### src/rtl/alu_pkg.sv
`default_nettype none
// +----------------------------------------------------------------------+
// | alu_pkg: opcode/state enums and decode helpers for the alu_seq unit   |
// | Rev 1.0                                                              |
// +----------------------------------------------------------------------+
package alu_pkg;

   localparam int ALU_CTRL_W = 5;

   typedef enum logic [ALU_CTRL_W-1:0] {
      OP_ADD    = 5'd0,
      OP_SUB    = 5'd1,
      OP_AND    = 5'd2,
      OP_OR     = 5'd3,
      OP_XOR    = 5'd4,
      OP_SLL    = 5'd5,
      OP_SRL    = 5'd6,
      OP_SLTU   = 5'd7,
      OP_SRA    = 5'd8,
      OP_SLT    = 5'd9,
      OP_MUL    = 5'd10,
      OP_MULH   = 5'd11,
      OP_MULHSU = 5'd12,
      OP_MULHU  = 5'd13,
      OP_DIV    = 5'd14,
      OP_DIVU   = 5'd15,
      OP_REM    = 5'd16,
      OP_REMU   = 5'd17
   } alu_op_e;

   typedef enum logic [1:0] {
      S_IDLE = 2'd0,
      S_FAST = 2'd1,
      S_ITER = 2'd2,
      S_DONE = 2'd3
   } alu_state_e;

   function automatic logic is_muldiv(input alu_op_e op);
      return (op >= OP_MUL);
   endfunction

   function automatic logic is_div(input alu_op_e op);
      return (op >= OP_DIV);
   endfunction

   function automatic logic is_signed_div(input alu_op_e op);
      return (op == OP_DIV) || (op == OP_REM);
   endfunction

endpackage
`default_nettype wire

### src/rtl/muldiv_iter.sv
`default_nettype none
// +----------------------------------------------------------------------+
// | muldiv_iter: radix-2 shift-add multiplier / restoring divider         |
// | Rev 1.0                                                              |
// +----------------------------------------------------------------------+
module muldiv_iter
   import alu_pkg::*;
#(
   parameter int WIDTH = 32
) (
   input  logic               clk,
   input  logic               reset,
   input  logic               start,
   input  alu_op_e            op,
   input  logic [WIDTH-1:0]   srcA,
   input  logic [WIDTH-1:0]   srcB,
   output logic               done,
   output logic [2*WIDTH-1:0] result
);

   localparam int CNT_W = $clog2(WIDTH);
   localparam logic [CNT_W-1:0] c_last = CNT_W'(WIDTH - 1);

   logic               r_busy;
   logic               r_div;
   logic               r_neg;
   logic               r_rneg;
   logic [CNT_W-1:0]   r_cnt;
   logic [WIDTH-1:0]   r_hi;
   logic [WIDTH-1:0]   r_lo;
   logic [WIDTH-1:0]   r_opd;

   logic               w_a_neg;
   logic               w_b_neg;
   logic [WIDTH-1:0]   w_mag_a;
   logic [WIDTH-1:0]   w_mag_b;
   logic [WIDTH:0]     w_mul_sum;
   logic [WIDTH:0]     w_div_shift;
   logic [WIDTH:0]     w_div_diff;
   logic [2*WIDTH-1:0] w_prod;

   always_comb begin
      w_a_neg     = srcA[WIDTH-1] &
                    (op inside {OP_MUL, OP_MULH, OP_MULHSU, OP_DIV, OP_REM});
      w_b_neg     = srcB[WIDTH-1] & (op inside {OP_MUL, OP_MULH, OP_DIV, OP_REM});
      w_mag_a     = w_a_neg ? -srcA : srcA;
      w_mag_b     = w_b_neg ? -srcB : srcB;
      w_mul_sum   = {1'b0, r_hi} + (r_lo[0] ? {1'b0, r_opd} : {(WIDTH+1){1'b0}});
      w_div_shift = {r_hi, r_lo[WIDTH-1]};
      w_div_diff  = w_div_shift - {1'b0, r_opd};
      w_prod      = {r_hi, r_lo};
   end

   // Multiply: r_hi accumulates, {r_hi,r_lo} shifts right; divide: r_hi is the
   // partial remainder and r_lo shifts the dividend out / quotient in.
   always_ff @(posedge clk) begin
      if (reset) begin
         r_busy <= 1'b0;
         r_div  <= 1'b0;
         r_neg  <= 1'b0;
         r_rneg <= 1'b0;
         r_cnt  <= '0;
         r_hi   <= '0;
         r_lo   <= '0;
         r_opd  <= '0;
      end else if (start) begin
         r_busy <= 1'b1;
         r_div  <= is_div(op);
         r_neg  <= w_a_neg ^ w_b_neg;
         r_rneg <= w_a_neg;
         r_cnt  <= '0;
         r_hi   <= '0;
         r_lo   <= is_div(op) ? w_mag_a : w_mag_b;
         r_opd  <= is_div(op) ? w_mag_b : w_mag_a;
      end else if (r_busy) begin
         r_cnt <= r_cnt + 1'b1;
         if (r_cnt == c_last) r_busy <= 1'b0;
         if (!r_div) begin
            r_hi <= w_mul_sum[WIDTH:1];
            r_lo <= {w_mul_sum[0], r_lo[WIDTH-1:1]};
         end else if (!w_div_diff[WIDTH]) begin
            r_hi <= w_div_diff[WIDTH-1:0];
            r_lo <= {r_lo[WIDTH-2:0], 1'b1};
         end else begin
            r_hi <= w_div_shift[WIDTH-1:0];
            r_lo <= {r_lo[WIDTH-2:0], 1'b0};
         end
      end
   end

   always_comb begin
      done = r_busy && (r_cnt == c_last);
      if (r_div)
         result = {(r_rneg ? -r_hi : r_hi), (r_neg ? -r_lo : r_lo)};
      else
         result = r_neg ? -w_prod : w_prod;
   end

endmodule
`default_nettype wire

### src/rtl/alu_seq.sv
`default_nettype none
// +----------------------------------------------------------------------+
// | alu_seq: handshaked RV32IM execute unit with registered result/flags  |
// | Rev 1.0                                                              |
// +----------------------------------------------------------------------+
module alu_seq
   import alu_pkg::*;
#(
   parameter int WIDTH   = 32,
   parameter int CTRL_W  = 5,
   parameter int SHAMT_W = $clog2(WIDTH)
) (
   input  logic              clk,
   input  logic              reset,
   input  logic              kill,
   input  logic              in_valid,
   output logic              in_ready,
   input  logic [CTRL_W-1:0] ALUcontrol,
   input  logic [WIDTH-1:0]  srcA,
   input  logic [WIDTH-1:0]  srcB,
   output logic              out_valid,
   input  logic              out_ready,
   output logic [WIDTH-1:0]  ALUresult,
   output logic              zero,
   output logic              negative,
   output logic              overflow,
   output logic              carry
);

   localparam logic [WIDTH-1:0] c_min_neg = {1'b1, {(WIDTH-1){1'b0}}};

   alu_state_e         r_state;
   alu_state_e         w_next;
   alu_op_e            r_op;
   logic               r_op_ok;
   logic               r_use_md;
   logic               r_start;
   logic [WIDTH-1:0]   r_a;
   logic [WIDTH-1:0]   r_b;
   logic               r_out_valid;
   logic [WIDTH-1:0]   r_result;
   logic               r_zero;
   logic               r_neg;
   logic               r_ovf;
   logic               r_carry;

   alu_op_e            w_in_op;
   logic               w_in_ok;
   logic               w_in_iter;
   logic               w_accept;
   logic               w_md_rst;
   logic               w_md_done;
   logic [2*WIDTH-1:0] w_md_res;
   logic               w_dosub;
   logic [WIDTH:0]     w_sum;
   logic               w_ovf;
   logic               w_arith;
   logic [WIDTH-1:0]   w_fast;
   logic [WIDTH-1:0]   w_res;

   assign in_ready  = (r_state == S_IDLE);
   assign out_valid = r_out_valid;
   assign ALUresult = r_result;
   assign zero      = r_zero;
   assign negative  = r_neg;
   assign overflow  = r_ovf;
   assign carry     = r_carry;

   // Divide-by-zero and signed overflow bypass the iterator entirely.
   always_comb begin
      w_in_ok   = (ALUcontrol <= CTRL_W'(17));
      w_in_op   = alu_op_e'(ALUcontrol[ALU_CTRL_W-1:0]);
      w_in_iter = w_in_ok && is_muldiv(w_in_op) &&
                  !(is_div(w_in_op) && ((srcB == '0) ||
                    (is_signed_div(w_in_op) && srcA == c_min_neg && srcB == '1)));
      w_accept  = in_valid && in_ready && !kill;
      w_md_rst  = reset || kill;
   end

   always_ff @(posedge clk) begin
      if (reset) r_state <= S_IDLE;
      else       r_state <= w_next;
   end

   always_comb begin
      w_next = r_state;
      case (r_state)
         S_IDLE:  if (in_valid) w_next = w_in_iter ? S_ITER : S_FAST;
         S_FAST:  w_next = S_DONE;
         S_ITER:  if (w_md_done) w_next = S_DONE;
         S_DONE:  if (r_out_valid && out_ready) w_next = S_IDLE;
         default: w_next = S_IDLE;
      endcase
      if (kill) w_next = S_IDLE;
   end

   always_ff @(posedge clk) begin
      if (reset) begin
         r_op     <= OP_ADD;
         r_op_ok  <= 1'b0;
         r_use_md <= 1'b0;
         r_start  <= 1'b0;
         r_a      <= '0;
         r_b      <= '0;
      end else begin
         r_start <= w_accept && w_in_iter;
         if (w_accept) begin
            r_op     <= w_in_op;
            r_op_ok  <= w_in_ok;
            r_use_md <= w_in_iter;
            r_a      <= srcA;
            r_b      <= srcB;
         end
      end
   end

   muldiv_iter #(.WIDTH(WIDTH)) u_muldiv (
      .clk    (clk),
      .reset  (w_md_rst),
      .start  (r_start),
      .op     (r_op),
      .srcA   (r_a),
      .srcB   (r_b),
      .done   (w_md_done),
      .result (w_md_res)
   );

   // Compares always subtract so carry/overflow describe srcA - srcB.
   always_comb begin
      w_dosub = (r_op != OP_ADD);
      w_sum   = {1'b0, r_a} + {1'b0, (w_dosub ? ~r_b : r_b)} + {{WIDTH{1'b0}}, w_dosub};
      w_ovf   = (r_a[WIDTH-1] ^ w_sum[WIDTH-1]) & ~(r_a[WIDTH-1] ^ r_b[WIDTH-1] ^ w_dosub);
      w_arith = r_op_ok && (r_op inside {OP_ADD, OP_SUB, OP_SLTU, OP_SLT});
      w_fast  = '0;
      case (r_op)
         OP_ADD, OP_SUB: w_fast = w_sum[WIDTH-1:0];
         OP_AND:  w_fast = r_a & r_b;
         OP_OR:   w_fast = r_a | r_b;
         OP_XOR:  w_fast = r_a ^ r_b;
         OP_SLL:  w_fast = r_a << r_b[SHAMT_W-1:0];
         OP_SRL:  w_fast = r_a >> r_b[SHAMT_W-1:0];
         OP_SRA:  w_fast = $signed(r_a) >>> r_b[SHAMT_W-1:0];
         OP_SLTU: w_fast = {{(WIDTH-1){1'b0}}, ~w_sum[WIDTH]};
         OP_SLT:  w_fast = {{(WIDTH-1){1'b0}}, w_sum[WIDTH-1] ^ w_ovf};
         OP_DIV:  w_fast = (r_b == '0) ? '1 : r_a;
         OP_DIVU: w_fast = '1;
         OP_REM:  w_fast = (r_b == '0) ? r_a : '0;
         OP_REMU: w_fast = r_a;
         default: w_fast = '0;
      endcase
      if (!r_op_ok)
         w_res = '0;
      else if (r_use_md)
         w_res = (r_op inside {OP_MUL, OP_DIV, OP_DIVU}) ? w_md_res[WIDTH-1:0]
                                                         : w_md_res[2*WIDTH-1:WIDTH];
      else
         w_res = w_fast;
   end

   // DONE spends its first cycle loading the result, then waits for out_ready.
   always_ff @(posedge clk) begin
      if (reset || kill) begin
         r_out_valid <= 1'b0;
         r_result    <= '0;
         r_zero      <= 1'b1;
         r_neg       <= 1'b0;
         r_ovf       <= 1'b0;
         r_carry     <= 1'b0;
      end else if (r_state == S_DONE) begin
         if (!r_out_valid) begin
            r_out_valid <= 1'b1;
            r_result    <= w_res;
            r_zero      <= r_op_ok && (w_res == '0);
            r_neg       <= w_res[WIDTH-1];
            r_ovf       <= w_arith && w_ovf;
            r_carry     <= w_arith && w_sum[WIDTH];
         end else if (out_ready) begin
            r_out_valid <= 1'b0;
         end
      end
   end

endmodule
`default_nettype wire

### config.mk
export PLATFORM = ihp-sg13g2
export DESIGN_NAME = alu_seq
export DESIGN_NICKNAME = d
export VERILOG_FILES = /design/src/rtl/alu_pkg.sv /design/src/rtl/muldiv_iter.sv /design/src/rtl/alu_seq.sv
export SDC_FILE = /design/constraint.sdc
export NUM_CORES = 1
export LEC_CHECK = 0
export BUFFER_PORTS_ARGS = -buffer_cell sg13g2_buf_2
export CAP_MARGIN = 30
export CORE_AREA = 30 30 360 363
export CTS_CLUSTER_DIAMETER = 30
export DETAILED_ROUTE_END_ITERATION = 12
export DIE_AREA = 0 0 390 393
export PLACE_DENSITY = 0.66
export SETUP_SLACK_MARGIN = 0.05
export SLEW_MARGIN = 20
export SYNTH_ARGS = -nofsm -noshare
export SYNTH_HDL_FRONTEND = slang
export SYNTH_HIERARCHICAL = 1
export SYNTH_SLANG_ARGS = --single-unit
### constraint.sdc
create_clock -name clk -period 6.5 [get_ports clk]
set_input_delay 0.325 -clock clk [delete_from_list [all_inputs] [get_ports clk]]
set_output_delay 0.325 -clock clk [all_outputs]
set_load 0.05 [all_outputs]
# Word level (Yosys, flattened, before mapping)

Index checks and enable logic that the tools add are counted.

Bitwise operators: 15
Reduce and logical (&&, ||, !) cells: 35
$add $sub $neg: 10
$lt $le $gt $ge: 4
Equal/unequal tests: 27
Shift-type cells: 3
Muxes and demuxes: 32

Operators with widths:

| kind                                                              | count |
|---|---|
| two-way mux 32 bit                                                | 18 |
| one-hot mux 32 bit (13 select lines)                              | 1 |
| two-way mux 64 bit                                                | 2 |
| negator 32 bit                                                    | 4 |
| zero test 32 bit                                                  | 3 |
| == test 32 bit, second input constant                             | 2 |
| negator 64 bit                                                    | 1 |
| == test 5 x 4 -> 1 bit, second input constant                     | 8 |
| adder 32 x 32 -> 33 bit                                           | 1 |
| adder 32 x 33 -> 33 bit                                           | 1 |
| adder 33 x 1 -> 33 bit                                            | 1 |
| subtractor 33 x 32 -> 33 bit                                      | 1 |
| bitwise AND 32 bit                                                | 1 |
| NOT 32 bit                                                        | 1 |
| OR 32 bit                                                         | 1 |
| << shifter 32 x 5 -> 32 bit                                       | 1 |
| >> shifter 32 x 5 -> 32 bit                                       | 1 |
| >>> shifter 32 x 5 -> 32 bit                                      | 1 |
| XOR 32 bit                                                        | 1 |
| == test 5 x 3 -> 1 bit, second input constant                     | 4 |
| == test 5 bit, second input constant                              | 4 |
| greater-or-equal comparator 5 x 4 -> 1 bit, second input constant | 3 |
| logical AND 1 bit                                                 | 14 |
| == test 5 x 2 -> 1 bit, second input constant                     | 2 |
| 24 further kinds                                                  | 49 |

Input port bits: 74
Output and inout bits: 38
Logic and storage cells: 147
Register bits after elaboration: 216

# Depth between registers and ports, before layout

Gate-level depths: netlist (run 1).

Word-level depth: 12
Depth in mapped cells: 30
Depth with buffers taken out: 23

# By module

Netlist (run 1), hierarchy kept.

Modules (own cells, without submodules):

| module      | area an instance (um2) | times used | cells an instance | seq. area each (um2) |
|---|---|---|---|---|
| alu_seq     | 29,133.3               | 1          | 2,395             | 5,388.8 |
| muldiv_iter | 24,853.3               | 1          | 2,155             | 5,143.8 |

# Worst setup path before layout (run 1)

Ideal clock, no wire load.

Path type: register to register
From: reg u_muldiv.r_lo[0]
To: reg r_zero, in the netlist zero
Library setup time: 128 ps
Data required time: 6,372 ps
Buffers on the path: 7
Stages on the path, launching flop included: 31
Setup slack: 2,942 ps
Arrival: 3,430 ps
Period minus slack after synthesis: 3,558 ps
Cell sequence: dfrbpq_1 buf_8 nor4_2 nand4_1 or4_1 buf_2 or3_1 buf_4 nor4_2 nand2_2 o21ai_1 buf_8 and2_2 buf_8 and2_2 buf_8 buf_16 a21oi_2 xnor2_1 nand2b_1 o21ai_1 a21oi_1 a22oi_1 nand3_1 nor4_1 nand4_1 nor4_1 nand4_1 nor4_1 nand4_1 o21ai_1

Cells in the longest elaborated chain, start to end: 8
Elaborated cells between the ends (all ways): 10
Those cells by class: 2 x add/sub; 6 x mux; 2 x reduce/logical

Ends and longest elaborated chain:

| what                   | RTL line          | text |
|---|---|---|
| from (decl)            | muldiv_iter.sv:30 | `logic [WIDTH-1:0] r_lo;` |
| from (signal assigned) | muldiv_iter.sv:73 | `r_lo <= is_div(op) ? w_mag_a : w_mag_b;` |
| from (signal assigned) | muldiv_iter.sv:80 | `r_lo <= {w_mul_sum[0], r_lo[WIDTH-1:1]};` |
| from (signal assigned) | muldiv_iter.sv:83 | `r_lo <= {r_lo[WIDTH-2:0], 1'b1};` |
| negator 64 bit         | muldiv_iter.sv:96 | `result = r_neg ? -w_prod : w_prod;` |
| two-way mux 64 bit     | muldiv_iter.sv:96 |  |
| two-way mux 64 bit     | muldiv_iter.sv:93 | `if (r_div)` |
| named net w_md_res[59] | alu_seq.sv:53     | `logic [2*WIDTH-1:0] w_md_res;` |
| two-way mux 32 bit     | alu_seq.sv:154    | `w_res = (r_op inside {OP_MUL, OP_DIV, OP_DIVU}) ? w_md_res[WIDTH-1:0]` |
| two-way mux 32 bit     | alu_seq.sv:153    | `else if (r_use_md)` |
| two-way mux 32 bit     | alu_seq.sv:151    | `if (!r_op_ok)` |
| zero test 32 bit       | alu_seq.sv:173    | `r_zero <= r_op_ok && (w_res == '0);` |
| logical AND 1 bit      | alu_seq.sv:173    |  |
| to (signal assigned)   | alu_seq.sv:173    |  |
| to (decl)              | alu_seq.sv:42     | `logic r_zero;` |

The timed path passes the listed nets, and every way through them passes these cells.
A chain may end at the register's enable or synchronous reset.

# Worst setup path after layout (run 1)

From: reg u_muldiv.r_lo[1]
To: reg r_zero, in the netlist zero

Same word-level chain as after synthesis.

==> results.toml, run 1 <==
[yosys]
yosysTopAreaCellShare = 0.195
yosysTopAreaCell = "dfrbpq_1"
ys_ff_latch = 215
synth_common_cells = "591 x nand2_1, 475 x buf_1, 447 x o21ai_1"
yosys.area_share.simple = 0.313
yosysMostFrequentCell = "nand2_1"
synth_comb_area_leader = "simple AND/OR/NAND/NOR gates"
synth_mux_area_frac = 0.0835
synth-compound-area-share = 0.213
syn_area_um2 = 54000
ys.flop_type = "dfrbpq_1"
synth-xor-area-share = 0.0860
ys_seq_area_frac = 0.195
syn_avg_cell_area_um2 = 11.9
ys_types = 39
yosys_warnings = 4
synth_cells = 4550
synth_area_leaders = "dfrbpq_1 20%, nand2_1 7.9%, o21ai_1 7.5%"

[grt]
grt_pass1_vias = 32000
antenna_found_initial = 0
grt_usage = 0.134
grt_start_max_net_pins = 17
grt_overflow = 0
grt_pass1_wl_um = 239000

[job]
max_cap_viol_count = 0

[placed_design]
routabilityCongestion = 0.676
pre_cts_slack_ns = 2.34
io_buffer_count = 111
post-dp-hpwl_um = 135000

[critical_path]
crit_top_cell = "nand4_1"
crit_required_ns = 6.70
timing.critical_path.buf_inv = 0
critPathMaxFanout = 7
crit_chain = "nor4_2 > nand4_1 > or4_1 > or3_1 > nor4_2 > nand2_2 > o21ai_1 > and2_2 > and2_2 > a21oi_2 > xnor2_1 > nand2b_1 > o21ai_1 > a21oi_1 > a22oi_1 > nand3_1 > nor4_1 > nand4_1 > nor4_1 > nand4_1 > nor4_1 > nand4_1 > o21ai_1"
cpLargestDelayFamily = "simple AND/OR/NAND/NOR gates"
crit_slowest_cell = "or4_1"
endpoint_kind = "register"
path_class = "reg2reg"
critPathLaunchType = "register"
worstPathArrival_ns = 4.49
slowest_delay_ns = 0.31

[timing]
tns_ns = 0
max-slew-margin-rel = 0.624
final-setup-viol-count = 0
maxSlewViolCount = 0
finalCriticalPeriod_ns = 4.30
tightest_slew_ns = 0.942
rsz0062_at_grt = "no"
setup_ws_ns = 2.20
skew_ns = 0.00820
fin_crit_sh = 0.661
fmax_ghz = 0.233
drv_fanout = 1
holdWs_ns = 0.172
hold_viol = 0

[routing]
drt-vias-per-instance = 7.00
first_iter_violations = 3293
drc_errors = 0
ant_nets = 0
routedWlPerCell_um = 33.1
vias = 34500
routed_wl_um = 163000
drt_first_pass_iters = 6

[outcome]
outcome = "finished with violations"
failed_checks = "max-fanout violations"

[layout]
n_antenna_cell = 0
final_util = 0.546
drive_above_1_share = 0.0544
area.growth.synth_to_final_pct = 10.9
final_nets = 4951

[power_and_ir_drop]
vdd_drop_max_uv = 4020
total_power_uw = 5710
leakage_uw = 3.36
p_per_area_nw_per_um2 = 95.3

[die]
dieHeight_um = 393
io_pins = 112
taps = 0
dieArea_um2 = 153000
initial_core_util = 0.492
die_w_um = 390
core_area_um2 = 110000
rows = 88

[clock_network]
root_buffer = "buf_16"
clkSlewWorstSetupHoldPaths_ns = 0.02
cts_resized = 0
h-tree-depth = 4
clock_sinks = 215
cts_tree = "built"
cts.hold.buffers_added = 0
cts_setup_buffers = 0
cts_made_buffers = 94
clock_latency_ns = 0.33
cts_buffer_depth = 3

[min_path]
min_path_type = "in2reg"
routing by layer:
layer,GRT usage,vias up,wire (um)
Metal1,-,16400,-
Metal2,0.330,15900,75100
Metal3,0.201,2098,67900
Metal4,0.0198,132,18800
Metal5,0.00189,-,1310
power breakdown:
| group | internal [uW] | switching [uW] |
|---|---|---|
| sequential | 1820 | 27.5 |
| clock | 2210 | 743 |
| combinational | 315 | 585 |
area by class of cell:
class | instances | area, um^2
Multi-Input combinational cell | 3594 | 37600
Clock buffer | 99 | 4450
Inverter | 123 | 670
Tie cell | 215 | 1560
Timing Repair Buffer | 634 | 4800
Fill cell | 6618 | 49800
Clock inverter | 50 | 314
Sequential cell | 215 | 10500
worst paths after layout:
path | slack, ns | cells past startpoint | from | to
max | 2.20 | 23 | u_muldiv/r_lo[1] | zero
min | 0.17 | 3 | srcA[11] | r_a[11]
max reg2reg | 2.20 | 23 | u_muldiv/r_lo[1] | zero
min reg2reg | 0.29 | 2 | ALUresult[7] | ALUresult[7]
worst reg2reg max path, stage by stage (launching register included):
cell      delay (ns)
dfrbpq_1        0.23
nor4_2          0.20
nand4_1         0.24
or4_1           0.31
or3_1           0.23
nor4_2          0.19
nand2_2         0.09
o21ai_1         0.18
and2_2          0.20
and2_2          0.17
a21oi_2         0.07
xnor2_1         0.10
nand2b_1        0.10
o21ai_1         0.09
a21oi_1         0.22
a22oi_1         0.13
nand3_1         0.12
nor4_1          0.16
nand4_1         0.19
nor4_1          0.22
nand4_1         0.16
nor4_1          0.26
nand4_1         0.17
o21ai_1         0.12
state kept, by name (all words and copies together), names as in the netlist, 2 cells and up:
register and flops:
r_state 2, u_muldiv/r_lo 32, u_muldiv/r_opd 32, ALUresult 31
r_a 32, u_muldiv/r_hi 32, u_muldiv/r_cnt 5, r_op 5
r_b 32
cells in the final DEF (no fill, tap or decap), drive strengths merged:
cell type	instances
dfrbpq	215
nor2	409
nand3	140
nor2b	99
a22oi	118
or3	33
nand2	592
xnor2	245
a21oi	407
and3	21
nor3	134
nand4	81
xor2	75
inv	173
and4	24
nand3b	29
o21ai	447
a21o	65
and2	119
nand2b	110
mux4	64
mux2	114
or2	51
nor4	81
a221oi	107
or4	29
buf	733
tiehi	215
kinds of logic (layout without fill, tap and decap cells):
group | after synthesis | after routing
AO/OA/AOI/OAI | 1144 | 1144
flip-flops | 215 | 215
XOR/XNOR | 320 | 320
buffers and inverters | 739 | 906
multiplexers | 178 | 178
other | 2 | 215
AND/OR/NAND/NOR | 1952 | 1952
through the flow:
stage               instance area [um^2]  instances
CTS                                59900       4930
global placement                   55100       4781
finish                             59900       4930
floorplan                          55500       4763
detailed placement                 55100       4781
global route                       59900       4930
Note: power is estimated with default switching activity, not from simulation.
==> run 2: changes to the inputs <==
- ABC_AREA: not set -> 1
- CORE_AREA: 30 30 360 363 -> 30 30 325 328
- DIE_AREA: 0 0 390 393 -> 0 0 355 358
- PLACE_DENSITY: 0.66 -> 0.69
- clock period: 6.5 -> 3.9 ns (I/O delays scaled with it)
==> run 2 against run 1 <==
  * The run ends with max-fanout violations, negative setup slack unresolved
  * Critical path depth grew 36
  * First-iteration DRC count fell by 6.7%
  * Sequential share of layout area is 1.9 points higher
  * Flip-flop and latch count unchanged
  * Total power grew 79%
  * Core utilization up 7.5 points
  * Synthesized cell count is 14% lower
  * Final cell count shrank 3.2%
==> results.toml, run 2 <==
[placed_design]
pre_cts_slack_ns = -0.735
dpl-instance-area_um2 = 46100
io_buffer_count = 111
placed_cells = 4337
routabilityCongestion = 0.666
post-dp-hpwl_um = 109000

[critical_path]
r2r-end = "zero"
crit_required_ns = 4.12
slowest_delay_ns = 0.18
crit_slowest_cell = "dfrbpq_2"
crit_top_cell = "nand2_2"
worstReg2RegStart = "u_muldiv/r_lo[0]"
critPathLaunchType = "register"
path_class = "reg2reg"
r2r_setup_slack_ns = -1.89
rr_worst_depth = 59
critPathMaxFanout = 2
endpoint_kind = "register"
worstPathArrival_ns = 6.00

[layout]
n_fill_cell = 4829
final_cell_mix = "649 x buf_1, 539 x nand2_1, 466 x a21oi_1"
fin_area_um2 = 54000
drive_above_1_share = 0.113
ff_latch_area_um2 = 10500
final_common_cell = "buf_1"
multi_input_area_um2 = 27700
layoutNonFillerInstCount = 4773
final_nets = 4791
area.growth.synth_to_final_pct = 25.6
n_antenna_cell = 0

[routing]
drt-vias-per-instance = 6.52
first_iter_violations = 3073
ant_nets = 0
vias = 31100
drc_errors = 0
wl_metal3_um = 57100
drt_first_pass_iters = 7
wl_metal2_um = 63500
routed_wl_um = 143000
routedWlPerCell_um = 30.0
wl_metal4_um = 21700

[power_and_ir_drop]
p_per_area_nw_per_um2 = 189
vdd_drop_max_uv = 12200
leakage_uw = 2.37

[clock_network]
clock_sinks = 215
cts_made_buffers = 88
cts_tree = "built"
cts_buffer_depth = 3
h-tree-depth = 4
clkSlewWorstSetupHoldPaths_ns = 0.02
root_buffer = "buf_16"
clock_latency_ns = 0.35

[yosys]
ys_ff_latch = 215
yosysTopAreaCell = "dfrbpq_1"
syn_avg_cell_area_um2 = 11.0
synth_area_leaders = "dfrbpq_1 25%, a21oi_1 11%, nand2_1 9.6%"
yosys_warnings = 4
ys_types = 40
syn_area_um2 = 43000
synth_cells = 3904
ys.flop_type = "dfrbpq_1"
yosysTopAreaCellShare = 0.245
yosysMostFrequentCell = "nand2_1"
synth_common_cells = "571 x nand2_1, 498 x a21oi_1, 398 x o21ai_1"
ys_seq_area_frac = 0.245

[outcome]
failed_checks = "max-fanout violations, negative setup slack"
outcome = "finished with violations"

[die]
initial_core_util = 0.494
dieArea_um2 = 127000
rows = 78
taps = 0
io_pins = 112
die_w_um = 355
core_area_um2 = 86900
dieHeight_um = 358

[grt]
antenna_found_initial = 0
grt_usage = 0.139
grt_overflow = 0
grt_start_max_net_pins = 17
grt_pass1_vias = 27500
grt_pass1_wl_um = 202000

[timing]
final-setup-viol-count = 34
drv_fanout = 1
skew_ns = 0.0260
maxSlewViolCount = 0
setup_ws_ns = -1.89
finalCriticalPeriod_ns = 5.79
hold_viol = 0
tightest_slew_ns = 0.692
holdWs_ns = 0.0632
rsz0062_at_grt = "yes"
max-slew-margin-rel = 0.724
fin_crit_sh = 1.48
fmax_ghz = 0.173

[min_path]
hold_depth = 3
hold_start = "srcA[20]"
min_path_type = "in2reg"
worstHoldEndpoint = "r_a[20]"

[job]
max_cap_viol_count = 0
==> run 2: cell families (layout without fill, tap and decap cells) <==
logic type | after synthesis | in the layout | synth area share
multiplexers | 36 | 36 | 0.0152
AO/OA/AOI/OAI | 1045 | 1045 | 0.232
flip-flops | 215 | 215 | 0.245
buffers and inverters | 725 | 1381 | 0.116
XOR/XNOR | 188 | 188 | 0.0635
AND/OR/NAND/NOR | 1693 | 1693 | 0.328
other | 2 | 215 | 0.000338
==> run 2: report_power, final <==
part	switching, uW	internal [uW]
Sequential	71.1	3060
Clock	1290	3950
Combinational	1170	641
==> run 2: cell type report <==
type,instances,area share
tie,215,0.0289
inverter,398,0.0417
clock buffer,112,0.0889
multi-input combinational,2962,0.514
clock inverter,34,0.00427
sequential,215,0.195
timing repair buffer,837,0.127
==> run 2: through the flow <==
step / setup TNS, ns / power, uW / util
floorplan: -0.325 / 4150 / -
global placement: -1.16 / 4640 / 0.530
detailed placement: -1.96 / 4650 / 0.530
CTS: -3.67 / 10000 / 0.607
global route: -28.23 / 10500 / 0.621
finish: -23.06 / 10200 / 0.621
==> run 2: metal layers <==
metal   track usage  part of all wire  up-vias
Metal1            -                 -    14500
Metal2        0.341              0.44    14100
Metal3        0.203              0.40     2395
Metal4       0.0315              0.15      131
Metal5     0.000346            0.0066        -
==> run 2: critical path, delay by kind of cell (launching register included) <==
family / cells / cell delay, ns
compound gates: 3 / 0.35
xor+xnor: 1 / 0.14
buf+inv: 5 / 0.43
flops: 1 / 0.18
simple gates: 50 / 4.53
==> run 2: what timing repair did <==
item	in CTS	in global routing
hold buffers	1	0
resized for setup	20	128
hold endpoints to repair	3	0
setup buffers	217	142
pin swaps	10	51
setup endpoints to repair	13	69
==> run 2: worst max-delay path by stage <==
| stage | start | end | slack (ns) | cells past startpoint |
|---|---|---|---|---|
| after floorplan | u_muldiv/r_lo[0] | zero | -0.33 | 57 |
| after global placement | u_muldiv/r_lo[0] | zero | -0.67 | 59 |
| after detailed placement | u_muldiv/r_lo[0] | zero | -0.73 | 59 |
| after CTS | u_muldiv/r_lo[0] | zero | -0.72 | 59 |
| after global routing | u_muldiv/r_lo[0] | zero | -2.07 | 72 |
| final | u_muldiv/r_lo[0] | zero | -1.89 | 59 |
==> run 3: changes to the inputs <==
- MAX_ROUTING_LAYER: not set -> Metal4
==> run 3 against run 2 <==
  * The flow still finishes with violations (max-fanout violations, negative setup slack)
  * Core utilization increased by 0.82 points
  * Via count grew 1.1%
  * Sequential power is essentially flat
  * Count of clock-buffer cells in the layout is the same
  * Sequential share of layout area down 0.24 points
  * Critical endpoint unchanged
  * Flip-flop and latch count stayed put
  * Register-to-register slack lost 0.11 ns
  * First-iteration DRC count decreased by 1.0%
  * Combinational power grew 2%
  * Wire length is 1.2% higher
  * Highest routed layer is now Metal4
  * Die area stayed put
  * Total power up 0.43%
==> results.toml, run 3 (synthesized netlist as in run 2, its figures left out) <==
[timing]
tightest_slew_ns = 0.668
max-slew-margin-rel = 0.734
fin_crit_sh = 1.51
maxSlewViolCount = 0
fmax_ghz = 0.170
skew_ns = 0.0424
rsz0062_at_grt = "yes"
finalCriticalPeriod_ns = 5.89
drv_fanout = 1
final-setup-viol-count = 34
hold_viol = 0
setup_ws_ns = -1.99

[die]
taps = 0
dieArea_um2 = 127000
core_area_um2 = 86900
dieHeight_um = 358
rows = 78
die_w_um = 355
io_pins = 112
initial_core_util = 0.494

[critical_path]
r2r-end = "zero"
slowest_delay_ns = 0.19
worstReg2RegStart = "u_muldiv/r_lo[0]"
crit_required_ns = 4.13
r2r_setup_slack_ns = -1.99
crit_slowest_cell = "dfrbpq_2"
rr_worst_depth = 73
startpoint = "u_muldiv/r_lo[0]"
path_class = "reg2reg"
endpoint = "zero"
worstPathArrival_ns = 6.12
crit_top_cell = "buf_1"
endpoint_kind = "register"
critPathMaxFanout = 2
critPathLaunchType = "register"

[placed_design]
pre_cts_slack_ns = -0.735
routabilityCongestion = 0.847
io_buffer_count = 111
dpl-instance-area_um2 = 46100
post-dp-hpwl_um = 109000

[grt]
grt_start_max_net_pins = 17
antenna_found_initial = 0
grt_pass1_vias = 27600
grt_pass1_wl_um = 203000
grt_usage = 0.192
grt_overflow = 0

[clock_network]
cts_made_buffers = 88
cts_buffer_depth = 3
clock_sinks = 215
clock_latency_ns = 0.36
clkSlewWorstSetupHoldPaths_ns = 0.02
cts_tree = "built"
h-tree-depth = 4
root_buffer = "buf_16"

[layout]
final_common_cell = "buf_1"
drive_above_1_share = 0.116
n_antenna_cell = 0
area.growth.synth_to_final_pct = 27.3
fin_area_um2 = 54700
final_cell_mix = "660 x buf_1, 539 x nand2_1, 467 x a21oi_1"
final_nets = 4840

[routing]
wl_metal3_um = 58400
routedWlPerCell_um = 30.1
first_iter_violations = 3041
vias = 31500
ant_nets = 0
drt_first_pass_iters = 8
routed_wl_um = 145000
wl_metal4_um = 21600
wl_metal2_um = 65000
drc_errors = 0
drt-vias-per-instance = 6.53

[outcome]
outcome = "finished with violations"
failed_checks = "max-fanout violations, negative setup slack"

[power_and_ir_drop]
leakage_uw = 2.34
vdd_drop_max_uv = 12100
p_per_area_nw_per_um2 = 187

[job]
max_cap_viol_count = 0

[min_path]
min_path_type = "in2reg"
==> run 3: cell types whose count changed in the layout (fill, tap and decap cells not counted), sizes merged <==
cell / before / now
dlygate4sd3: 1 / 37
buf: 948 / 961
==> run 3: stage by stage <==
stage | power (uW) | utilization | setup TNS [ns] | hold WS, ns | instances
final | 10200 | 0.629 | -24.92 | 0.0886 | 4822
after detailed placement | 4650 | 0.530 | -1.96 | 0.300 | 4337
after CTS | 10000 | 0.607 | -3.67 | 0.0269 | 4696
after global placement | 4640 | 0.530 | -1.16 | 0.298 | 4337
after floorplan | 4150 | - | -0.325 | 0.285 | 4117
after global routing | 10500 | 0.629 | -27.37 | 0.0758 | 4822
==> run 3: worst min-delay path by stage <==
stage | slack [ns] | start | depth (start not counted) | endpoint
3_5_place_dp | 0.30 | ALUresult[10] | 2 | ALUresult[10]
6_report | 0.09 | srcA[17] | 3 | r_a[17]
2_1_floorplan | 0.28 | u_muldiv/r_cnt[4] | 2 | u_muldiv/r_cnt[4]
3_3_place_gp | 0.30 | ALUresult[1] | 2 | ALUresult[1]
5_1_grt | 0.08 | srcA[5] | 3 | r_a[5]
4_1_cts | 0.03 | srcA[24] | 3 | r_a[24]
==> run 3: repair_timing <==
| item | 4_1_cts | 5_1_grt |
|---|---|---|
| resized for setup | 20 | 149 |
| setup endpoints to repair | 13 | 68 |
| setup buffers | 217 | 162 |
| hold buffers | 1 | 36 |
| pin swaps | 10 | 60 |
| hold endpoints to repair | 3 | 37 |
==> run 3: final cells by class <==
cell class,count,area [um^2]
timing repair buffer,886,7500
clock inverter,34,230
fill,4747,32200
multi-input combinational,2962,27800
sequential,215,10500
tie,215,1560
inverter,398,2260
clock buffer,112,4800
==> run 3: report_power, final <==
part | switching (uW) | total, uW | internal [uW]
registers | 72.4 | 3140 | 3060
clock network | 1300 | 5250 | 3950
logic | 1180 | 1850 | 667
total | 2550 | 10200 | 7680
==> run 3: per-layer routing <==
metal,part of all wire,GRT usage,vias up
Metal3,0.40,0.203,2519
Metal4,0.15,0.0321,0
Metal5,0,-,-
Metal1,-,-,14600
Metal2,0.45,0.340,14300
==> run 3: critical path, delay by kind of cell, from the launching register on <==
family                 cells  cell delay, ns
buffers and inverters     43            3.27
AND/OR/NAND/NOR           29            2.23
flip-flops                 1            0.19
XOR/XNOR                   1            0.14
